The PDK used here is ASAP7 with modified .lib files: the timing, capacitance and power values were changed, while the .lef, .gds and wire RC files are unchanged. All results below are for the modified .lib, and differ from what the original PDK gives.

### src/rtl/fetch_queue_unit.sv
// Instruction fetch front end: line requests to instcache, per-word filtering of
// empty/jump/halt words, and a valid/ready fetch queue of {inst, pc} entries.
module fetch_queue_unit #(
    parameter int unsigned       WORD_SIZE  = 32,
    parameter int unsigned       LINE_WORDS = 32,
    parameter int unsigned       ADDR_W     = 32,
    parameter int unsigned       FQ_DEPTH   = 4,
    parameter logic [ADDR_W-1:0] PC_RESET   = '0
) (
    input  logic                             clk,
    input  logic                             rst_n,
    output logic                             ic_req,
    output logic [ADDR_W-1:0]                ic_addr,
    input  logic                             ic_valid,
    input  logic [WORD_SIZE*LINE_WORDS-1:0]  ic_line,
    input  logic                             redirect,
    input  logic [ADDR_W-1:0]                redirect_pc,
    output logic                             iq_valid,
    output logic [WORD_SIZE-1:0]             iq_inst,
    output logic [ADDR_W-1:0]                iq_pc,
    input  logic                             iq_ready,
    output logic                             halted
);

    localparam int unsigned WB     = WORD_SIZE / 8;
    localparam int unsigned LB     = LINE_WORDS * WB;
    localparam int unsigned WB_LSB = $clog2(WB);
    localparam int unsigned IDX_W  = $clog2(LINE_WORDS);
    localparam int unsigned PTR_W  = $clog2(FQ_DEPTH);
    localparam int unsigned CNT_W  = PTR_W + 1;

    localparam logic [ADDR_W-1:0] WORD_MASK = ~ADDR_W'(WB - 1);
    localparam logic [ADDR_W-1:0] LINE_MASK = ~ADDR_W'(LB - 1);

    localparam logic [3:0] OP_EMPTY = 4'b0000;
    localparam logic [3:0] OP_HALT  = 4'b0001;
    localparam logic [3:0] OP_JUMP  = 4'b1110;

    typedef enum logic [1:0] {
        RST_WAIT,
        REQ,
        STREAM,
        HALT
    } state_t;

    state_t               state_q, state_d;
    logic [ADDR_W-1:0]    fetch_pc, pc_d;
    logic                 halted_q, halted_d;
    logic [WORD_SIZE-1:0] line_q [LINE_WORDS];

    logic [WORD_SIZE-1:0] inst_mem [FQ_DEPTH];
    logic [ADDR_W-1:0]    pc_mem   [FQ_DEPTH];
    logic [PTR_W-1:0]     wr_ptr, rd_ptr;
    logic [CNT_W-1:0]     count_q;

    logic [IDX_W-1:0]     widx;
    logic [WORD_SIZE-1:0] cur_word;
    logic [3:0]           opcode;
    logic [ADDR_W-1:0]    jump_pc;
    logic                 last_word;
    logic                 load_line, push, pop, advance, has_space;

    // The word index is the word offset of fetch_pc, which advances in lockstep.
    assign widx      = fetch_pc[WB_LSB +: IDX_W];
    assign cur_word  = line_q[widx];
    assign opcode    = cur_word[WORD_SIZE-1 -: 4];
    assign jump_pc   = ADDR_W'(cur_word[27:0]) & WORD_MASK;
    assign last_word = (widx == '1);

    assign iq_valid  = (count_q != '0) && !redirect;
    assign pop       = iq_valid && iq_ready;
    assign has_space = (count_q != CNT_W'(FQ_DEPTH)) || pop;

    assign ic_req    = (state_q == REQ);
    assign ic_addr   = ic_req ? (fetch_pc & LINE_MASK) : '0;
    assign iq_inst   = (count_q != '0) ? inst_mem[rd_ptr] : '0;
    assign iq_pc     = (count_q != '0) ? pc_mem[rd_ptr] : '0;
    assign halted    = halted_q;

    always_comb begin
        state_d   = state_q;
        pc_d      = fetch_pc;
        halted_d  = halted_q;
        load_line = 1'b0;
        push      = 1'b0;
        advance   = 1'b0;
        if (redirect) begin
            state_d  = REQ;
            pc_d     = redirect_pc & WORD_MASK;
            halted_d = 1'b0;
        end else begin
            case (state_q)
                RST_WAIT: state_d = REQ;
                REQ: begin
                    if (ic_valid) begin
                        load_line = 1'b1;
                        state_d   = STREAM;
                    end
                end
                STREAM: begin
                    if (has_space) begin
                        case (opcode)
                            OP_EMPTY: advance = 1'b1;
                            OP_JUMP: begin
                                pc_d    = jump_pc;
                                state_d = REQ;
                            end
                            OP_HALT: begin
                                push     = 1'b1;
                                state_d  = HALT;
                                halted_d = 1'b1;
                            end
                            default: begin
                                push    = 1'b1;
                                advance = 1'b1;
                            end
                        endcase
                        if (advance) begin
                            pc_d = fetch_pc + ADDR_W'(WB);
                            if (last_word) state_d = REQ;
                        end
                    end
                end
                HALT:    state_d = HALT;
                default: state_d = RST_WAIT;
            endcase
        end
    end

    always_ff @(posedge clk or negedge rst_n) begin
        if (!rst_n) state_q <= RST_WAIT;
        else        state_q <= state_d;
    end

    always_ff @(posedge clk or negedge rst_n) begin
        if (!rst_n) begin
            fetch_pc <= PC_RESET & WORD_MASK;
            halted_q <= 1'b0;
            count_q  <= '0;
            wr_ptr   <= '0;
            rd_ptr   <= '0;
        end else begin
            fetch_pc <= pc_d;
            halted_q <= halted_d;
            if (redirect) begin
                count_q <= '0;
                wr_ptr  <= '0;
                rd_ptr  <= '0;
            end else begin
                count_q <= count_q + CNT_W'(push) - CNT_W'(pop);
                if (push) wr_ptr <= wr_ptr + PTR_W'(1);
                if (pop)  rd_ptr <= rd_ptr + PTR_W'(1);
            end
        end
    end

    always_ff @(posedge clk) begin
        if (load_line) begin
            for (int unsigned k = 0; k < LINE_WORDS; k++) begin
                line_q[k] <= ic_line[(LINE_WORDS-1-k)*WORD_SIZE +: WORD_SIZE];
            end
        end
        if (push) begin
            inst_mem[wr_ptr] <= cur_word;
            pc_mem[wr_ptr]   <= fetch_pc;
        end
    end

endmodule
### config.mk
export PLATFORM = asap7
export DESIGN_NAME = fetch_queue_unit
export DESIGN_NICKNAME = d
export VERILOG_FILES = /design/src/rtl/fetch_queue_unit.sv
export SDC_FILE = /design/constraint.sdc
export NUM_CORES = 1
export LEC_CHECK = 0
export ABC_AREA = 1
export BC_NLDM_LIB_FILES = /design/modified/asap7sc7p5t_AO_RVT_FF_nldm_211120.lib /design/modified/asap7sc7p5t_INVBUF_RVT_FF_nldm_220122.lib /design/modified/asap7sc7p5t_OA_RVT_FF_nldm_211120.lib /design/modified/asap7sc7p5t_SIMPLE_RVT_FF_nldm_211120.lib /design/modified/asap7sc7p5t_SEQ_RVT_FF_nldm_220123.lib
export BUFFER_PORTS_ARGS = -buffer_cell BUFx3_ASAP7_75t_R
export CAP_MARGIN = 20
export CELL_PAD_IN_SITES_DETAIL_PLACEMENT = 0
export CELL_PAD_IN_SITES_GLOBAL_PLACEMENT = 1
export CORE_MARGIN = 1
export CORE_UTILIZATION = 25
export CORNER = BC
export CTS_CLUSTER_DIAMETER = 10
export CTS_CLUSTER_SIZE = 8
export DETAILED_ROUTE_END_ITERATION = 16
export PLACE_DENSITY_LB_ADDON = 0.1
export SLEW_MARGIN = 30
export SYNTH_ARGS = -nofsm -noshare
export SYNTH_HDL_FRONTEND = slang
export SYNTH_SLANG_ARGS = --single-unit
export TNS_END_PERCENT = 5
### constraint.sdc
# times in ps, capacitances in fF
create_clock -name clk -period 255 [get_ports clk]
set_input_delay 38.25 -clock clk [delete_from_list [all_inputs] [get_ports clk]]
set_output_delay 38.25 -clock clk [all_outputs]
set_load 1 [all_outputs]
### asap7_excerpts/config.mk
# Some lines of asap7/config.mk
# The design's config.mk overrides what is set with ?=.
export DONT_USE_CELLS          = *x1p*_ASAP7* *xp*_ASAP7*
export DONT_USE_CELLS          += SDF* ICG*
export IO_PLACER_H             ?= M4
export IO_PLACER_V             ?= M5
export PLACE_DENSITY ?= 0.60
export MIN_ROUTING_LAYER       ?= M2
export MIN_CLK_ROUTING_LAYER   ?= M4
export MAX_ROUTING_LAYER       ?= M7
### asap7_excerpts/tech.lef
# Some lines of asap7/lef/asap7_tech_1x_201209.lef
LAYER M1
  TYPE ROUTING ;
  DIRECTION VERTICAL ;
  PITCH 0.036 ;
  WIDTH 0.018 ;
END M1
LAYER M2
  TYPE ROUTING ;
  DIRECTION HORIZONTAL ;
  WIDTH 0.018 ;
  PITCH 0.045 0.036 ;
END M2
LAYER M3
  TYPE ROUTING ;
  DIRECTION VERTICAL ;
  PITCH 0.036 ;
  WIDTH 0.018 ;
END M3
LAYER M4
  TYPE ROUTING ;
  DIRECTION HORIZONTAL ;
  PITCH 0.048 ;
  WIDTH 0.024 ;
END M4
LAYER M5
  TYPE ROUTING ;
  DIRECTION VERTICAL ;
  PITCH 0.048 ;
  WIDTH 0.024 ;
END M5
LAYER M6
  TYPE ROUTING ;
  DIRECTION HORIZONTAL ;
  PITCH 0.064 ;
  WIDTH 0.032 ;
END M6
LAYER M7
  TYPE ROUTING ;
  DIRECTION VERTICAL ;
  PITCH 0.064 ;
  WIDTH 0.032 ;
  TYPE ROUTING ;
  DIRECTION VERTICAL ;
END M7
# Some lines of asap7/lef/asap7sc7p5t_28_R_1x_220121a.lef
SITE asap7sc7p5t
  CLASS CORE ;
  SIZE 0.054 BY 0.270 ;
END asap7sc7p5t
### asap7_excerpts/setRC.tcl
# Some lines of asap7/setRC.tcl
# Resistance in kohm and capacitance in fF, per um of wire. Final timing uses extracted values instead.
set_layer_rc -layer M2 -resistance 4.62311E-02 -capacitance 1.84542E-01
set_layer_rc -layer M3 -resistance 3.63251E-02 -capacitance 1.53955E-01
set_layer_rc -layer M4 -resistance 2.03083E-02 -capacitance 1.89434E-01
set_layer_rc -layer M5 -resistance 1.93005E-02 -capacitance 1.71593E-01
set_layer_rc -layer M6 -resistance 1.18619E-02 -capacitance 1.76146E-01
set_layer_rc -layer M7 -resistance 1.25311E-02 -capacitance 1.47030E-01
set_wire_rc -signal -resistance 3.23151E-02 -capacitance 1.73323E-01
set_wire_rc -clock -resistance 5.13971E-02 -capacitance 1.44549E-01
### asap7_excerpts/modified/cells.lib
/* modified .lib (not the original values) */
/* An excerpt, not the whole library; the values are the modified ones that the flow read. Cells:
   for some kinds of gate, the type with the most instances after synthesis (run 1). Some cells of
   the worst setup path after layout (run 1) are included. Some of that path's arcs have their delay
   table, with only the index points near the path's slews and loads. Further tables are examples,
   with their first few index points only. All files have the units and conditions of the first.
   Other cells, attributes and tables are omitted. */
/* /design/modified/asap7sc7p5t_AO_RVT_FF_nldm_211120.lib (modified) */
library (asap7sc7p5t_AO_RVT_FF_nldm_211120) {
  delay_model : table_lookup;
  capacitive_load_unit (1,ff);
  leakage_power_unit : "1pW";
  time_unit : "1ps";
  voltage_unit : "1V";
  nom_voltage : 0.77;
  lu_table_template (delay_template_7x7_x1) {
    variable_1 : input_net_transition;
    variable_2 : total_output_net_capacitance;
  }
  cell (AO21x1_ASAP7_75t_R) {
    area : 0.08748;
    leakage_power () {
      value : 88.5763;
    }
    pin (Y) {
      direction : output;
      function : "(A1 * A2) + (B)";
    }
    pin (A1) {
      direction : input;
      capacitance : 0.483606;
    }
    pin (A2) {
      direction : input;
      capacitance : 0.494655;
    }
    pin (B) {
      direction : input;
      capacitance : 0.494881;
    }
  }
  cell (AOI21x1_ASAP7_75t_R) {
    area : 0.11664;
    pin (Y) {
      direction : output;
      function : "(!A1 * !B) + (!A2 * !B)";
      timing () {
        related_pin : "A1";
        timing_sense : negative_unate;
        timing_type : combinational;
        cell_rise (delay_template_7x7_x1) {
          index_1 ("5, 10, 20");
          index_2 ("0.36, 0.72, 1.44, 2.88, 5.76");
          values ( \
            "4.47611, 5.25328, 6.73406, 9.57457, 15.1167", \
            "5.18126, 6.04524, 7.55167, 10.4216, 15.9959", \
            "6.14603, 7.14086, 8.91698, 12.0966, 17.7335" \
          );
        }
      }
    }
    pin (A1) {
      direction : input;
      capacitance : 0.967036;
    }
    pin (A2) {
      direction : input;
      capacitance : 0.850021;
    }
    pin (B) {
      direction : input;
      capacitance : 0.968464;
    }
  }
}
/* /design/modified/asap7sc7p5t_INVBUF_RVT_FF_nldm_220122.lib (modified) */
library (asap7sc7p5t_INVBUF_RVT_FF_nldm_211120) {
  lu_table_template (delay_template_7x7_x1) {
    variable_1 : input_net_transition;
    variable_2 : total_output_net_capacitance;
  }
  cell (BUFx2_ASAP7_75t_R) {
    area : 0.0729;
    leakage_power () {
      value : 149.603;
    }
    pin (Y) {
      direction : output;
      function : "A";
    }
    pin (A) {
      direction : input;
      capacitance : 0.455863;
    }
  }
  cell (BUFx3_ASAP7_75t_R) {
    area : 0.08748;
    pin (Y) {
      direction : output;
      function : "A";
      timing () {
        related_pin : "A";
        timing_sense : positive_unate;
        timing_type : combinational;
        cell_fall (delay_template_7x7_x1) {
          index_1 ("5, 10, 20");
          index_2 ("1.44, 2.88");
          values ( \
            "8.2792, 9.37428", \
            "9.37666, 10.4725", \
            "11.474, 12.5673" \
          );
        }
      }
    }
    pin (A) {
      direction : input;
      capacitance : 0.547875;
    }
  }
  cell (INVx1_ASAP7_75t_R) {
    area : 0.04374;
    leakage_power () {
      value : 33.2685;
    }
    pin (Y) {
      direction : output;
      function : "!A";
      timing () {
        related_pin : "A";
        timing_sense : negative_unate;
        timing_type : combinational;
        cell_rise (delay_template_7x7_x1) {
          index_1 ("5, 10");
          index_2 ("0.72, 1.44, 2.88");
          values ( \
            "5.3025, 7.31871, 11.2668", \
            "6.81146, 9.03558, 12.9658" \
          );
        }
      }
    }
    pin (A) {
      direction : input;
      capacitance : 0.656367;
    }
  }
}
/* /design/modified/asap7sc7p5t_OA_RVT_FF_nldm_211120.lib (modified) */
library (asap7sc7p5t_OA_RVT_FF_nldm_211120) {
  lu_table_template (delay_template_7x7_x1) {
    variable_1 : input_net_transition;
    variable_2 : total_output_net_capacitance;
  }
  power_lut_template (power_template_7x7_x1) {
    variable_1 : input_transition_time;
    variable_2 : total_output_net_capacitance;
  }
  cell (OA21x2_ASAP7_75t_R) {
    area : 0.10206;
    leakage_power () {
      value : 256.913;
    }
    pin (Y) {
      direction : output;
      function : "(A1 * B) + (A2 * B)";
      internal_power () {
        related_pin : "B";
        when : "(!A1 * A2)";
        rise_power (power_template_7x7_x1) {
          index_1 ("5, 10");
          index_2 ("1.44, 2.88");
          values ( \
            "0.2211, 0.231332", \
            "0.215092, 0.224645" \
          );
        }
      }
    }
    pin (A1) {
      direction : input;
      capacitance : 0.624541;
    }
    pin (A2) {
      direction : input;
      capacitance : 0.654975;
    }
    pin (B) {
      direction : input;
      capacitance : 0.642684;
    }
  }
  cell (OAI21x1_ASAP7_75t_R) {
    area : 0.11664;
    pin (Y) {
      direction : output;
      function : "(!A1 * !A2) + (!B)";
      timing () {
        related_pin : "A1";
        timing_sense : negative_unate;
        timing_type : combinational;
        cell_fall (delay_template_7x7_x1) {
          index_1 ("5, 10, 20, 40");
          index_2 ("0.72, 1.44");
          values ( \
            "4.89609, 6.20114", \
            "5.53343, 6.97281", \
            "6.42998, 8.06579", \
            "7.62459, 9.70139" \
          );
        }
      }
    }
    pin (A1) {
      direction : input;
      capacitance : 1.2516;
    }
    pin (A2) {
      direction : input;
      capacitance : 1.08971;
    }
    pin (B) {
      direction : input;
      capacitance : 1.39268;
    }
  }
}
/* /design/modified/asap7sc7p5t_SIMPLE_RVT_FF_nldm_211120.lib (modified) */
library (asap7sc7p5t_SIMPLE_RVT_FF_nldm_250407) {
  lu_table_template (delay_template_7x7) {
    variable_1 : input_net_transition;
    variable_2 : total_output_net_capacitance;
  }
  power_lut_template (power_template_7x7) {
    variable_1 : input_transition_time;
    variable_2 : total_output_net_capacitance;
  }
  cell (AND2x4_ASAP7_75t_R) {
    area : 0.1458;
    pin (Y) {
      direction : output;
      function : "(A * B)";
      timing () {
        related_pin : "B";
        timing_sense : positive_unate;
        timing_type : combinational;
        cell_fall (delay_template_7x7) {
          index_1 ("40, 80");
          index_2 ("2.88, 5.76");
          values ( \
            "13.9364, 15.3625", \
            "17.9496, 19.4862" \
          );
        }
      }
    }
    pin (A) {
      direction : input;
      capacitance : 1.06059;
    }
    pin (B) {
      direction : input;
      capacitance : 1.02206;
    }
  }
  cell (AND3x1_ASAP7_75t_R) {
    area : 0.08748;
    cell_leakage_power : 128.965;
    leakage_power () {
      value : 128.965;
    }
    pin (Y) {
      direction : output;
      function : "(A * B * C)";
    }
    pin (A) {
      direction : input;
      capacitance : 0.614123;
    }
    pin (B) {
      direction : input;
      capacitance : 0.5757;
    }
    pin (C) {
      direction : input;
      capacitance : 0.606692;
    }
  }
  cell (FAx1_ASAP7_75t_R) {
    area : 0.20412;
    cell_leakage_power : 311.22;
    leakage_power () {
      value : 311.22;
    }
    pin (CON) {
      direction : output;
      function : "(!A * !B) + (!A * !CI) + (!B * !CI)";
      timing () {
        related_pin : "A";
        timing_sense : negative_unate;
        timing_type : combinational;
        cell_rise (delay_template_7x7) {
          index_1 ("5, 10");
          index_2 ("0.72, 1.44, 2.88");
          values ( \
            "13.2033, 16.7564, 23.7845", \
            "14.4764, 18.0414, 25.0904" \
          );
        }
      }
    }
    pin (SN) {
      direction : output;
      function : "(A * B * !CI) + (A * !B * CI) + (!A * B * CI) + (!A * !B * !CI)";
    }
    pin (A) {
      direction : input;
      capacitance : 1.71636;
    }
    pin (B) {
      direction : input;
      capacitance : 1.88326;
    }
    pin (CI) {
      direction : input;
      capacitance : 1.38708;
    }
  }
  cell (NAND2x1_ASAP7_75t_R) {
    area : 0.08748;
    cell_leakage_power : 146.776;
    leakage_power () {
      value : 146.776;
    }
    pin (Y) {
      direction : output;
      function : "(!A) + (!B)";
      timing () {
        related_pin : "B";
        timing_sense : negative_unate;
        timing_type : combinational;
        cell_fall (delay_template_7x7) {
          index_1 ("5, 10, 20");
          index_2 ("1.44, 2.88");
          values ( \
            "3.83359, 5.54874", \
            "4.66717, 6.41851", \
            "5.77603, 8.0178" \
          );
        }
      }
      internal_power () {
        related_pin : "B";
        rise_power (power_template_7x7) {
          index_1 ("5, 10, 20");
          index_2 ("0.72, 1.44, 2.88");
          values ( \
            "0.173525, 0.189719, 0.204536", \
            "0.158265, 0.172315, 0.188657", \
            "0.15287, 0.161275, 0.172551" \
          );
        }
      }
    }
    pin (A) {
      direction : input;
      capacitance : 0.981872;
    }
    pin (B) {
      direction : input;
      capacitance : 0.9833;
    }
  }
  cell (NOR2x1_ASAP7_75t_R) {
    area : 0.08748;
    cell_leakage_power : 56.4237;
    leakage_power () {
      value : 56.4237;
    }
    pin (Y) {
      direction : output;
      function : "(!A * !B)";
    }
    pin (A) {
      direction : input;
      capacitance : 0.882446;
    }
    pin (B) {
      direction : input;
      capacitance : 0.894394;
    }
  }
  cell (NOR2x2_ASAP7_75t_R) {
    area : 0.1458;
    pin (Y) {
      direction : output;
      function : "(!A * !B)";
      timing () {
        related_pin : "B";
        timing_sense : negative_unate;
        timing_type : combinational;
        cell_rise (delay_template_7x7) {
          index_1 ("5, 10, 20, 40, 80, 160");
          index_2 ("1.44, 2.88, 5.76, 11.52");
          values ( \
            "3.8368, 5.08379, 7.48283, 12.1931", \
            "4.71262, 6.03509, 8.44458, 13.1706", \
            "5.83224, 7.584, 10.4202, 15.1704", \
            "7.33465, 9.60548, 13.3182, 19.0969", \
            "9.2988, 12.2881, 17.1477, 24.7548", \
            "11.9506, 15.8325, 22.1365, 32.1522" \
          );
        }
      }
    }
    pin (A) {
      direction : input;
      capacitance : 1.70773;
    }
    pin (B) {
      direction : input;
      capacitance : 1.80353;
    }
  }
  cell (TIEHIx1_ASAP7_75t_R) {
    area : 0.04374;
    cell_leakage_power : 1.59997;
    leakage_power () {
      value : 1.59997;
    }
    pin (H) {
      direction : output;
      function : "1";
    }
  }
  cell (XOR2x2_ASAP7_75t_R) {
    area : 0.16038;
    cell_leakage_power : 296.514;
    leakage_power () {
      value : 296.514;
    }
    pin (Y) {
      direction : output;
      function : "(A * !B) + (!A * B)";
      timing () {
        related_pin : "A";
        timing_sense : non_unate;
        timing_type : combinational;
        cell_rise (delay_template_7x7) {
          index_1 ("5, 10");
          index_2 ("1.44, 2.88, 5.76");
          values ( \
            "16.1949, 18.0074, 21.0928", \
            "17.2236, 19.039, 22.1238" \
          );
        }
      }
    }
    pin (A) {
      direction : input;
      capacitance : 0.776744;
    }
    pin (B) {
      direction : input;
      capacitance : 0.843757;
    }
  }
}
/* /design/modified/asap7sc7p5t_SEQ_RVT_FF_nldm_220123.lib (modified) */
library (asap7sc7p5t_SEQ_RVT_FF_nldm_220123) {
  lu_table_template (delay_template_7x7) {
    variable_1 : input_net_transition;
    variable_2 : total_output_net_capacitance;
  }
  power_lut_template (passive_power_template_7x1) {
    variable_1 : input_transition_time;
  }
  cell (DFFASRHQNx1_ASAP7_75t_R) {
    area : 0.37908;
    pin (QN) {
      direction : output;
      function : "IQN";
      timing () {
        related_pin : "CLK";
        timing_sense : non_unate;
        timing_type : rising_edge;
        cell_fall (delay_template_7x7) {
          index_1 ("5, 10");
          index_2 ("0.72, 1.44");
          values ( \
            "29.5831, 32.757", \
            "30.8242, 34.0021" \
          );
        }
      }
    }
    pin (CLK) {
      direction : input;
      capacitance : 0.447805;
    }
    pin (D) {
      direction : input;
      capacitance : 0.554852;
    }
    pin (RESETN) {
      direction : input;
      capacitance : 0.714589;
    }
    pin (SETN) {
      direction : input;
      capacitance : 1.03637;
    }
    ff (IQN,IQNN) {
      clear : "!SETN";
      clocked_on : "CLK";
      next_state : "!D";
      preset : "!RESETN";
    }
  }
  cell (DFFHQNx1_ASAP7_75t_R) {
    area : 0.2916;
    leakage_power () {
      value : 313.452;
    }
    pin (QN) {
      direction : output;
      function : "IQN";
    }
    pin (CLK) {
      direction : input;
      capacitance : 0.464589;
      internal_power () {
        when : "(!D * !QN)";
        fall_power (passive_power_template_7x1) {
          index_1 ("5, 10");
          values ( \
            "0.547454, 0.543034" \
          );
        }
      }
    }
    pin (D) {
      direction : input;
      capacitance : 0.553001;
    }
    ff (IQN,IQNN) {
      clocked_on : "CLK";
      next_state : "!D";
    }
  }
}
Results with the modified .lib:
# The excerpt's cells in the synthesized netlist (run 1)
synth_cells_by_type:
  columns: ["cell", "count", "area_um2"]
  rows:
  - ["DFFHQNx1", 1272, 370.915]
  - ["OA21x2", 1019, 103.999]
  - ["NAND2x1", 1013, 88.617]
  - ["AO21x1", 770, 67.360]
  - ["INVx1", 699, 30.574]
  - ["NOR2x1", 697, 60.974]
  - ["BUFx2", 543, 39.585]
  - ["AND3x1", 441, 38.579]
  - ["AOI21x1", 221, 25.777]
  - ["OAI21x1", 119, 13.880]
  - ["DFFASRHQNx1", 40, 15.163]
  - ["XOR2x2", 26, 4.170]
  - ["BUFx3", 13, 1.137]
  - ["NOR2x2", 4, 0.583]
  - ["FAx1", 1, 0.204]
  - ["TIEHIx1", 1, 0.044]
  - ["other types (21)", 616, 74.431]
  - ["all cells", 7495, 935.992]

# Cell delays on the worst setup path of the routed design (run 1)
# Extracted parasitics: loads include the wires, and delays are computed at the effective capacitance, not at the whole load.
layout_path_start:
  kind: "reg2reg"
  launch_clock_arrival_ps: 62.5
layout_arcs:
  columns: ["cell", "arc", "edge_in_out", "wire_delay_in_ps", "in_slew_ps", "fanout", "load_fF", "arc_delay_ps", "out_arrival_ps"]
  rows:
  - ["DFFASRHQNx1", "CLK -> QN", "rise -> fall", 0.0, 5.8, 2, 1.35, 32.5, 95.0]
  - ["BUFx3", "A -> Y", "fall -> fall", 0.1, 15.0, 1, 1.14, 10.2, 105.3]
  - ["BUFx6f", "A -> Y", "fall -> fall", 0.1, 3.8, 9, 14.49, 10.1, 115.4]
  - ["BUFx12f", "A -> Y", "fall -> fall", 3.4, 15.7, 28, 34.62, 11.3, 130.2]
  - ["NOR2x2", "B -> Y", "fall -> rise", 29.2, 92.1, 1, 1.31, 9.4, 168.8]
  - ["OAI21x1", "A1 -> Y", "rise -> fall", 0.1, 12.8, 1, 1.16, 6.7, 175.5]
  - ["AOI21x1", "A1 -> Y", "fall -> rise", 0.1, 14.0, 1, 1.05, 7.2, 182.8]
  - ["NAND2x1", "A -> Y", "rise -> fall", 0.1, 18.0, 2, 3.90, 7.9, 190.8]
  - ["NAND2x1", "A -> Y", "fall -> rise", 1.4, 13.8, 1, 1.07, 6.7, 198.9]
  - ["NAND2x1", "B -> Y", "rise -> fall", 0.1, 7.4, 1, 1.99, 4.8, 203.8]
  - ["NAND2x1", "B -> Y", "fall -> rise", 0.4, 9.7, 2, 3.78, 8.8, 212.9]
  - ["NOR2x1", "B -> Y", "rise -> fall", 1.5, 17.3, 2, 1.61, 7.0, 221.4]
  - ["AOI21x1", "A1 -> Y", "fall -> rise", 0.1, 8.1, 2, 3.39, 10.9, 232.5]
  - ["NAND2x2", "B -> Y", "rise -> fall", 0.3, 19.4, 5, 6.90, 8.1, 240.9]
  - ["NOR2x2", "B -> Y", "fall -> rise", 1.6, 13.7, 3, 4.83, 8.2, 250.8]
  - ["NAND2x2", "B -> Y", "rise -> fall", 0.2, 12.1, 4, 9.51, 7.6, 258.6]
  - ["BUFx12f", "A -> Y", "fall -> fall", 2.6, 20.1, 22, 24.17, 11.3, 272.6]
  - ["AND2x4", "B -> Y", "fall -> fall", 21.3, 67.5, 1, 0.98, 15.7, 309.6]
  - ["NOR2x1", "B -> Y", "fall -> rise", 0.1, 4.2, 1, 0.70, 3.6, 313.2]
layout_capture:
  t_arrival_ps: 313.3
  required_time_ps: 308.0
  setup_slack_ps: -5.3

Results with the modified .lib:
==> results of run 1 <==
[metrics by stage]
stage	instances	area, sq um	setup TNS (ps)	worst slack (ps)	total power [mW]
floorplan	7542	938.0	0	51.38	28.49
global placement	9141	1052	0	1.802	33.83
detailed placement	9141	1052	0	0.8398	33.85
CTS	11240	1276	-1.463	-0.8282	45.37
global route	13000	1409	-652.3	-9.347	48.11
finish	13000	1409	-40.15	-5.328	46.22
[how the worst min path moves through the flow]
stage | slack (ps) | from | to
after floorplan | 25 | rst_n | count_q[0]$_DFF_PN0_
final | 8 | ic_line[445] | line_q[18][29]$_DFFE_PP_
after detailed placement | 31 | pc_mem[0][21]$_DFFE_PP_ | pc_mem[0][21]$_DFFE_PP_
after global placement | 32 | inst_mem[2][28]$_DFFE_PP_ | inst_mem[2][28]$_DFFE_PP_
after CTS | -34 | ic_line[172] | line_q[26][12]$_DFFE_PP_
after global routing | -0.5 | ic_line[90] | line_q[29][26]$_DFFE_PP_
[flip-flops by register name (all words and copies together) (netlist names), 2 cells and up]
name,count
count_q,3
fetch_pc,30
inst_mem,128
line_q,1024
pc_mem,120
rd_ptr,2
state_q,2
wr_ptr,2
[where the power goes]
group | internal [mW] | switching [mW]
Combinational | 11.3 | 12.6
Clock | 6.33 | 3.43
Sequential | 10.7 | 1.84
[what timing repair did]
item,4_1_cts,5_1_grt
cloned,1,4
endpoints found under the hold margin,1103,817
pin swaps,2,56
setup buffers,6,24
gates resized for setup,18,86
endpoints found under the setup margin,68,322
hold buffers,1874,1730
[worst register-to-register path: cells and delay by family (launching register included)]
| family | cells | stage delay [ps] |
|---|---|---|
| simple gates | 11 | 144 |
| buf+inv | 4 | 49 |
| flops | 1 | 33 |
| compound gates | 3 | 25 |
[layer usage]
| metal | global-route usage, % | part of all wire, % | vias up |
|---|---|---|---|
| M1 | - | - | 33930 |
| M2 | 25.89 | 40 | 48540 |
| M3 | 23.40 | 48 | 3988 |
| M4 | 3.604 | 7.1 | 1040 |
| M5 | 3.981 | 4.3 | 8 |
| M6 | 0.08190 | 0.034 | 2 |
| M7 | 0 | 0 | - |
[logic make-up after synthesis]
family | after synthesis
and+or+nand+nor | 2530
AOI/OAI and AO/OA | 2323
DFF | 1312
buffers and inverters | 1301
xor gates and xnor gates | 26
other | 2
adders and majority gates | 1
[cell type report]
class	instances	area, sq um
timing repair inverter	1	0.05832
clock buffer	207	83.00
tie	49	2.143
sequential	1312	386.1
tap	680	19.83
inverter	703	31.35
timing repair buffer	5156	409.1
clock inverter	13	2.931
fill	19170	2321
multi-input combinational	4880	474.1
[placed cells by master, fill, tap and decap left out, types with 12 or more instances in the layout]
master and count:
AND2x2 267, AND3x1 439, AO21x1 765, AO221x1 90
AOI21x1 221, AOI221x1 29, BUFx16f 18, BUFx2 3613
BUFx24 174, BUFx3 1388, BUFx4f 17, BUFx6f 136
DFFASRHQNx1 40, DFFHQNx1 1272, INVx1 684, INVx2 15
NAND2x1 1000, NAND2x2 20, NAND3x1 87, NOR2x1 689
NOR2x2 12, OA211x2 61, OA21x2 1019, OAI21x1 119
TIEHIx1 40, XOR2x2 26
==> run summary, run 1 <==
Clk sinks = 1,312
Main synth FF type = DFFHQNx1
Period Utilization, post-route = 102.1%
Vias = 87.51k
Setup ws final = -5.328 ps
Worst Hold Slack = 7.584 ps
Min Clock Period, post-route = 260.3 ps
Number of I/O pins = 1,160
Worst-Skew Late Latency = 67 ps
First-pass DRT Iterations = 4
Largest net degree at the start of global routing = 80
Crit path kind = register to register
Layout Nets = 13.35k
Row count = 226
First-pass GRT wire length = 53.49 mm
Pwr/cell area = 32,810 mW/mm^2
Residual DRC = 0
Initial DRC count = 1,084
Worst Path Max Fanout = 28
Placeable Area = 0.003730 sq mm
End of the worst register-to-register path = pc_mem[0][12]$_DFFE_PP_
Simple-gate share of the synthesized area = 24.44%
Cell taking the most area after synthesis = DFFHQNx1
Yosys top cell area share = 39.63%
DRT Wirelength = 41.18 mm
RSZ-0062 raised after global routing = true
Clock transition at path regs = 6 ps
Die Wd = 63.19 um
Worst flop-to-flop path startpoint = fetch_pc[2]$_DFFE_PN0P_
Total gr overflow = 0
Post-synthesis compound-gate area fraction = 25.55%
Vias in the first global route = 73.00k
M3 WL = 19.96 mm
Final-report hold violation count = 0
Die ar. = 0.003993 sq mm
Critical path launch point type = register
Post-Route Utilization = 37.76%
Most used cell, CP = NAND2x1
Fraction of synthesized cell area in xor and xnor cells = 0.4455%
Worst path depth = 18
Top post-synthesis cells by count = 1,272 x DFFHQNx1, 1,019 x OA21x2, 1,013 x NAND2x1
CTS tree = done
Number of synthesized register bits = 1,312
Failing checks = setup timing
Maximum vdd drop = 8514 uV
Detail-routed via count per cell = 6.731
Ratio of cells with drive above 1 in the final layout = 55.30%
Crit path arrival time = 313 ps
Reg2Reg Setup Slack = -5 ps
M4 Wirelength = 2.924 mm
Rel. slew slack = 26.46%
Area contributors post-synth = DFFHQNx1 40%, OA21x2 11%, NAND2x1 9.5%
Initial Util = 25.09%
All-Layer GR Usage = 11.66%
Num CTS Buffers = 189
N_diodes = 0
Sequential fraction of the synthesis area = 41.25%
DP Wirelength = 30.66 mm
Worst-margin pin slew = 235.3 ps
Clock Tree Buf Depth = 4
Die Y-Extent = 63.19 um
Yosys cell types = 37
Hold Path Class = input port to register
Syn Inst Count = 7,495
Highest clock rate = 3841 MHz
Buf+Inv Stages, Crit Path = 4
Count leader, synth = DFFHQNx1
Slowest stage cell, crit path = DFFASRHQNx1
Largest family of logic cells by synthesized area = compound AO/OA/AOI/OAI gates
Port bufs = 1,148
Post-synthesis adder-cell area fraction = 0.02181%
Root buffer cell = BUFx16f
Setup crit end = pc_mem[0][12]$_DFFE_PP_
Post-DRT Antenna Nets = 0
Max cap viols = 0
Post-route M2 wirelength = 16.49 mm
Worst hold path depth = 5
P_leak = 1656 nW
Setup crit end kind = register
DR WL/cell = 3.168 um
Critical Path, Cell by Cell = BUFx3, BUFx6f, BUFx12f, NOR2x2, OAI21x1, AOI21x1, NAND2x1, NAND2x1, NAND2x1, NAND2x1, NOR2x1, AOI21x1, NAND2x2, NOR2x2, NAND2x2, BUFx12f, AND2x4, NOR2x1
CP delay by family, top = simple AND/OR/NAND/NOR gates
# setup viols final = 11
Asr flop ratio synth = 3.049%
Setup crit start = fetch_pc[2]$_DFFE_PN0P_
Final clock skew = 9.085 ps
Worst Reg-to-Reg Cells = 18
Status = finished, violations left
Syn Area/Cell = 0.1249 sq um
Mapped cell area = 936.0 sq um
Yosys warnings = 1
H-Tree Depth = 4
Pins Over Slew Limit = 0
P&R area growth vs syn = 50.49%
Global placer's final weighted congestion = 0.5959
Data required, critical path = 308 ps
Slowest stage delay, CP = 33 ps
(Power assumes the default switching activity.)
==> inputs of run 2 (changes only) <==
Settings changed: CORE_UTILIZATION 25 to 45, PLACE_DENSITY_LB_ADDON 0.1 to 0.05.
Results with the modified .lib:
==> run 2 against run 1 <==
- the flow still finishes with violations (setup timing)
- global-route usage is 5.7 points higher
- clock skew is 0.80 ps higher
- via count is 1.9% lower
- clock-buffer cell count is 8 lower
- maximum frequency is 4.1% lower
- die area is 43% lower
- utilization is 27 points higher
- critical path type unchanged
==> run summary, run 2 (synthesis results as in run 1) <==
Data required, critical path = 303 ps (-5 ps)
Worst hold start = ic_line[319]
Port bufs = 1,148 (unchanged)
Slowest stage delay, CP = 38 ps (+5 ps)
Clk sinks = 1,312 (unchanged)
Clock transition at path regs = 6 ps (about the same)
M4 Wirelength = 4.223 mm (+44%)
Worst-Skew Late Latency = 63 ps (-4 ps)
M3 WL = 17.04 mm (-15%)
Worst-margin pin slew = 173.4 ps (-61.93 ps)
Crit path kind = register to register
Post-Route Utilization = 64.87% (+27 points)
Vias in the first global route = 71.81k (-1.6%)
Grt M3 use = 34.77% (+11 points)
Status = finished, violations left
Total gr overflow = 0 (unchanged)
Top reg by flops = line_q
Worst hold path depth = 4 (-1)
First-pass DRT Iterations = 6 (+2)
Final clock skew = 9.890 ps (+0.8050 ps)
Vias = 85.86k (-1.9%)
Initial Util = 45.28% (+20 points)
Layout Nets = 12.49k (-6.5%)
Min Clock Period, post-route = 271.5 ps (+11.17 ps)
Placeable Area = 0.002067 sq mm (-45%)
Setup crit end = inst_mem[2][27]$_DFFE_PP_
Pwr/cell area = 33,670 mW/mm^2 (+2.6%)
Worst flop-to-flop path startpoint = fetch_pc[2]$_DFFE_PN0P_
Worst Path Max Fanout = 35 (+25%)
Most frequent cells in the layout = 2,786 x BUFx2, 1,384 x BUFx3, 1,272 x DFFHQNx1, 1,019 x OA21x2, 997 x NAND2x1
Filler cells = 10.77k (-44%)
Pins Over Slew Limit = 0 (unchanged)
Die Wd = 47.61 um (-25%)
Setup crit end kind = register
CTS tree = done
H-Tree Depth = 4 (unchanged)
CP delay by family, top = compound AO/OA/AOI/OAI gates
FF+latch area = 386.1 sq um (unchanged)
RSZ-0062 raised after global routing = true
P_leak = 1583 nW (-4.4%)
Area of the multi-input gates = 476.1 sq um (+0.44%)
Global placer's final weighted congestion = 0.6285 (+5.5%)
Setup ws final = -16.50 ps (-11.17 ps)
End of the worst register-to-register path = inst_mem[2][27]$_DFFE_PP_
Max reg flops = 1,024 (unchanged)
GR peak layer = M2
Period Utilization, post-route = 106.5% (+4.4 points)
Worst path depth = 13 (-5)
All-Layer GR Usage = 17.35% (+5.7 points)
Slowest stage cell, crit path = DFFASRHQNx1
DRT Wirelength = 35.24 mm (-14%)
Biggest regs = line_q (1024), inst_mem (128), pc_mem (120)
Hold Path Class = input port to register
Root buffer cell = BUFx16f
M4 Resource Use GR = 6.753% (+3.1 points)
Post-DRT Antenna Nets = 0 (unchanged)
Largest net degree at the start of global routing = 70 (-13%)
Critical Path, Cell by Cell = BUFx10, BUFx3, NAND2x2, BUFx3, BUFx6f, OA21x2, AOI21x1, OAI21x1, AOI21x1, NOR2x1, INVx1, NOR2x1, NOR2x1
Maximum vdd drop = 10,990 uV (+29%)
Initial DRC count = 1,504 (+39%)
Clock Tree Buf Depth = 3 (-1)
Most common cell after layout, fill and taps aside = BUFx2
Num CTS Buffers = 182 (-3.7%)
Ratio of cells with drive above 1 in the final layout = 52.02% (-3.3 points)
Detail-routed via count per cell = 7.227 (+7.4%)
Final-report hold violation count = 0 (unchanged)
Worst Reg-to-Reg Cells = 13 (-5)
Residual DRC = 0 (unchanged)
Critical path launch point type = register
Highest clock rate = 3683 MHz (-4.1%)
# setup viols final = 131 (+120)
First-pass GRT wire length = 46.73 mm (-13%)
Die Y-Extent = 47.61 um (-25%)
Reg2Reg Setup Slack = -16 ps (-11 ps)
Die ar. = 0.002266 sq mm (-43%)
Max cap viols = 0 (unchanged)
Rel. slew slack = 45.81% (+19 points)
Post-route M2 wirelength = 12.15 mm (-26%)
P&R area growth vs syn = 43.29%
Post-Place Worst Slack = -8.366 ps (-9.206 ps)
Most used cell, CP = NOR2x1
Buf+Inv Stages, Crit Path = 5 (+1)
DR WL/cell = 2.967 um (-6.3%)
Row count = 168 (-26%)
M2 Use GR = 37.22% (+11 points)
Number of I/O pins = 1,160 (unchanged)
Setup crit start = fetch_pc[2]$_DFFE_PN0P_
Failing checks = setup timing
Crit path arrival time = 319 ps (+6 ps)
N_diodes = 0 (unchanged)
DP Wirelength = 25.19 mm (-18%)
-- run 2: worst min-delay path by stage --
stage,endpoint
6_report,line_q[22][31]$_DFFE_PP_
5_1_grt,line_q[22][31]$_DFFE_PP_
4_1_cts,line_q[25][4]$_DFFE_PP_
3_5_place_dp,inst_mem[1][2]$_DFFE_PP_
3_3_place_gp,inst_mem[1][28]$_DFFE_PP_
2_1_floorplan,count_q[0]$_DFF_PN0_
-- run 2: layout make-up --
| type | count | area share [%] |
|---|---|---|
| inverter | 703 | 2.326 |
| sequential | 1312 | 28.79 |
| clock inverter | 14 | 0.3229 |
| tap | 421 | 0.9154 |
| timing repair buffer | 4302 | 25.88 |
| clock buffer | 199 | 6.104 |
| multi-input combinational | 4880 | 35.50 |
| tie | 49 | 0.1598 |
-- run 2: timing repair --
action,in CTS,in global routing
hold buffers,1804,969
setup endpoints to repair,85,299
pin swaps,0,75
setup buffers,3,85
hold endpoints to repair,1098,503
cloned,0,16
gates resized for setup,3,157
-- run 2: where the power goes --
part           leakage (nW)  total (mW)  switching, mW  internal [mW]
clock                   149        9.61           3.32           6.30
sequential              393        12.5           1.87           10.7
combinational          1040        23.0           12.2           10.8
total                  1580        45.2           17.4           27.8
-- run 2: tightest hold or removal path: stages --
cell and delay [ps]:
BUFx2 7, BUFx3 7, AND3x1 8, AO21x1 9
-- run 2: routing by layer --
| metal | up-vias | share of wire, % |
|---|---|---|
| M7 | - | 0.068 |
| M6 | 4 | 0.11 |
| M5 | 16 | 5.0 |
| M4 | 1147 | 12 |
| M3 | 6018 | 48 |
| M2 | 46460 | 34 |
| M1 | 32210 | - |
-- run 2: through the flow --
stage	total power [mW]	TNS, ps	std cells	hold slack (ps)	instance area [sq um]
floorplan	28.49	0	7542	24.56	938.0
global placement	32.76	-75.55	8793	31.55	1035
detailed placement	32.84	-111.2	8793	31.45	1035
CTS	44.02	-23.06	10810	-24.01	1253
global route	46.42	-1062	11880	-2.348	1341
finish	45.16	-826.0	11880	2.597	1341
==> inputs of run 3 (changes only) <==
Settings changed: ABC_AREA 1 to not set.
Results with the modified .lib:
==> run 3 against run 2 <==
- the run still ends with setup timing unresolved
- sequential power fell by 14%
- cell area fell by 1.7%
- routed wire length fell by 8.0%
- critical path type unchanged
- synthesized cell count fell by 3.4%
- non-clock buffer count rose by 212
- area after synthesis fell by 3.5%
- die area fell by 3.4%
==> run summary, run 3 <==
Initial DRC count = 2,034 (+35%)
Yosys warnings = 1 (unchanged)
Biggest regs = line_q (1024), inst_mem (128), pc_mem (120)
Syn Area/Cell = 0.1247 sq um (-0.15%)
RSZ-0062 raised after global routing = true
Count leader, synth = DFFHQNx1
First-pass GRT wire length = 43.58 mm (-6.7%)
Initial Util = 45.28% (about the same)
Syn Inst Count = 7,242 (-3.4%)
Final clock skew = 14.62 ps (+4.730 ps)
Layout Nets = 12.40k (-0.76%)
Share of power burned in registers = 33.1% (+5.3 points)
Sw power = 10.39 mW (-40%)
Setup crit end kind = register
All-Layer GR Usage = 16.43% (-0.92 points)
Failing checks = setup timing
Post-DRT Antenna Nets = 0 (unchanged)
Most frequent cells in the layout = 3,000 x BUFx2, 1,356 x BUFx3, 1,272 x DFFHQNx1, 1,170 x AO21x1, 1,047 x NOR2x1
Die Y-Extent = 46.80 um (-1.7%)
P&R area growth vs syn = 46.02%
Setup TNS = -939.0 ps (-113.0 ps)
Slowest stage delay, CP = 29 ps (-8 ps)
Pins Over Slew Limit = 0 (unchanged)
DP Wirelength = 22.82 mm (-9.4%)
Root buffer cell = BUFx16f
Worst Path Max Fanout = 50 (+43%)
Pwr/cell area = 24,490 mW/mm^2 (-27%)
Asr flop ratio synth = 3.049% (unchanged)
DRT Wirelength = 32.44 mm (-8.0%)
Max cap viols = 0 (unchanged)
Clock Tree Buf Depth = 3 (unchanged)
Period Utilization, post-route = 108.5% (+2.1 points)
Detail-routed via count per cell = 7.172 (-0.76%)
Min Clock Period, post-route = 276.7 ps (+5.239 ps)
Data required, critical path = 300 ps (-3 ps)
Vias in the first global route = 69.95k (-2.6%)
Sequential fraction of the synthesis area = 42.76% (+1.5 points)
H-Tree Depth = 4 (unchanged)
Highest clock rate = 3614 MHz (-1.9%)
Area contributors post-synth = DFFHQNx1 41%, AO21x1 11%, NOR2x1 10%
Largest net degree at the start of global routing = 104 (+49%)
Yosys top cell area share = 41.08% (+1.4 points)
Hold Path Class = input port to register
Row count = 165 (-1.8%)
Sw Share = 32.18% (-6.4 points)
Final Instance Area = 0.001319 sq mm (-1.7%)
Post-Route Utilization = 66.11% (+1.2 points)
Number of synthesized register bits = 1,312 (unchanged)
CTS tree = done
First-pass DRT Iterations = 7 (+1)
Critical path launch point type = register
Die ar. = 0.002190 sq mm (-3.4%)
Mapped cell area = 903.0 sq um (-3.5%)
Yosys cell types = 39 (+5.4%)
Top reg by flops = line_q
Ratio of cells with drive above 1 in the final layout = 49.05% (-3.0 points)
Rel. slew slack = 48.77% (+3.0 points)
Worst-margin pin slew = 163.9 ps (-9.455 ps)
DR WL/cell = 2.756 um (-7.1%)
Status = finished, violations left
Most common cell after layout, fill and taps aside = BUFx2
Most used cell, CP = BUFx12f
Dpl cell area = 0.001005 sq mm (-2.8%)
Total gr overflow = 0 (unchanged)
Main synth FF type = DFFHQNx1
Final-report hold violation count = 0 (unchanged)
Clk pwr share = 29.4% (+8.1 points)
Maximum vdd drop = 11,420 uV (+3.9%)
Num CTS Buffers = 182 (unchanged)
Port bufs = 1,148 (unchanged)
Placeable Area = 0.001994 sq mm (-3.5%)
Max reg flops = 1,024 (unchanged)
Residual DRC = 0 (unchanged)
Global placer's final weighted congestion = 0.6028 (-4.1%)
Slowest stage cell, crit path = DFFASRHQNx1
Setup ws final = -21.73 ps (-5.239 ps)
# setup viols final = 152 (+16%)
N_diodes = 0 (unchanged)
Number of I/O pins = 1,160 (unchanged)
Crit path kind = register to register
Worst-Skew Late Latency = 67 ps (+4 ps)
Filler cells = 10.48k (-2.6%)
Clock transition at path regs = 6 ps (about the same)
Clk sinks = 1,312 (unchanged)
P_int = 21.89 mW (-21%)
Combinational power share = 37.5% (-14 points)
Critical Path, Cell by Cell = BUFx3, BUFx12f, BUFx12f, BUFx10, BUFx16f, NAND2x1, OA211x2, OR3x1, AND3x1, NOR3x1, AO21x2, OAI21x1, AO221x1
Cell taking the most area after synthesis = DFFHQNx1
Total Power = 32.29 mW (-29%)
Top post-synthesis cells by count = 1,272 x DFFHQNx1, 1,182 x AO21x1, 1,047 x NOR2x1
Vias = 84.42k (-1.7%)
Die Wd = 46.80 um (-1.7%)
Crit path arrival time = 322 ps (+3 ps)
P_leak = 1502 nW (-5.1%)
-- run 3: changes by cell type after synthesis, moves of 38 or more --
| cell | delta |
|---|---|
| NAND2x1 | -362 |
| AND3x1 | -132 |
| AO221x1 | -38 |
| AO21x1 | +412 |
| NOR2x1 | +350 |
| OA211x2 | +553 |
| OAI21x1 | -94 |
| BUFx2 | +107 |
| OA21x2 | -904 |
| OR3x1 | +289 |
| INVx1 | -58 |
| NAND3x1 | -86 |
| AND2x2 | -209 |
-- run 3: power groups by stage --
stage	clock (mW)	sequential (mW)	combinational [mW]
floorplan	0	10.5	8.09
global placement	0	10.7	9.99
detailed placement	0	10.7	10.0
CTS	9.49	10.7	11.2
global route	9.77	10.8	12.6
finish	9.48	10.7	12.1
-- run 3: layout make-up --
type                            instances  area (sq um)  share of cell area [%]
Sequential cell                      1312         386.1                   29.28
Tap cell                              413         12.04                  0.9134
Inverter                              641         28.33                   2.149
Multi-Input combinational cell       4634         441.7                   33.50
Timing Repair inverter                  1        0.1166                0.008846
Clock inverter                         10         2.989                  0.2267
Timing Repair Buffer                 4514         363.3                   27.55
Clock buffer                          197         81.78                   6.202
Tie cell                               49         2.143                  0.1625
-- run 3: path summary, 6_finish.rpt --
check,from,end,slack (ps),depth (start not counted)
worst max-delay path,fetch_pc[2]$_DFFE_PN0P_,fetch_pc[17]$_DFFE_PN0P_,-22,13
worst min register to register,inst_mem[1][1]$_DFFE_PP_,inst_mem[1][1]$_DFFE_PP_,27,1
min in group asynchronous,rst_n,fetch_pc[17]$_DFFE_PN0P_,15,4
worst max register to register,fetch_pc[2]$_DFFE_PN0P_,fetch_pc[17]$_DFFE_PN0P_,-22,13
worst min-delay path,ic_line[250],line_q[24][26]$_DFFE_PP_,3,5
max in group asynchronous,rst_n,fetch_pc[6]$_DFFE_PN0P_,209,4
-- run 3: critical path, delay by kind of cell (launching register included) --
kind / cells / cell delay [ps]
buf+inv: 5 / 68
compound gates: 4 / 63
simple gates: 4 / 45
flops: 1 / 29
-- run 3: cell families (layout without fill, tap and decap cells) --
| kind of cell | count (synthesis) | in the layout | synth area share [%] |
|---|---|---|---|
| AOI/OAI and AO/OA | 2223 | 2223 | 25.17 |
| xor gates and xnor gates | 21 | 21 | 0.3746 |
| adders and majority gates | 1 | 1 | 0.02260 |
| buffers and inverters | 1294 | 5363 | 8.385 |
| DFF | 1312 | 1312 | 42.76 |
| other | 2 | 49 | 0.009688 |
| and+or+nand+nor | 2389 | 2389 | 23.28 |
-- run 3: metrics by stage --
| step | setup WS, ps | hold WS, ps | instances |
|---|---|---|---|
| global placement | -11.61 | 26.89 | 8522 |
| detailed placement | -12.04 | 27.13 | 8522 |
| finish | -21.73 | 3.250 | 11770 |
| floorplan | -15.95 | 24.56 | 7289 |
| global route | -20.08 | -2.384 | 11770 |
| CTS | -5.341 | -27.51 | 10490 |
-- run 3: routing by layer --
layer / wire [um] / track usage [%] / vias up
M7: 0 / 0 / -
M4: 3992 / 6.761 / 1067
M6: 5 / 0.03372 / 0
M3: 15060 / 30.93 / 5724
M2: 11660 / 36.82 / 45380
M5: 1715 / 6.479 / 8
M1: - / - / 32240
-- run 3: timing repair --
action / CTS / global route
endpoints found under the hold margin: 1099 / 474
gates resized for setup: 26 / 122
setup endpoints to repair: 165 / 276
cloned: 5 / 19
pin swaps: 17 / 70
hold buffers: 1751 / 1238
setup buffers: 8 / 22
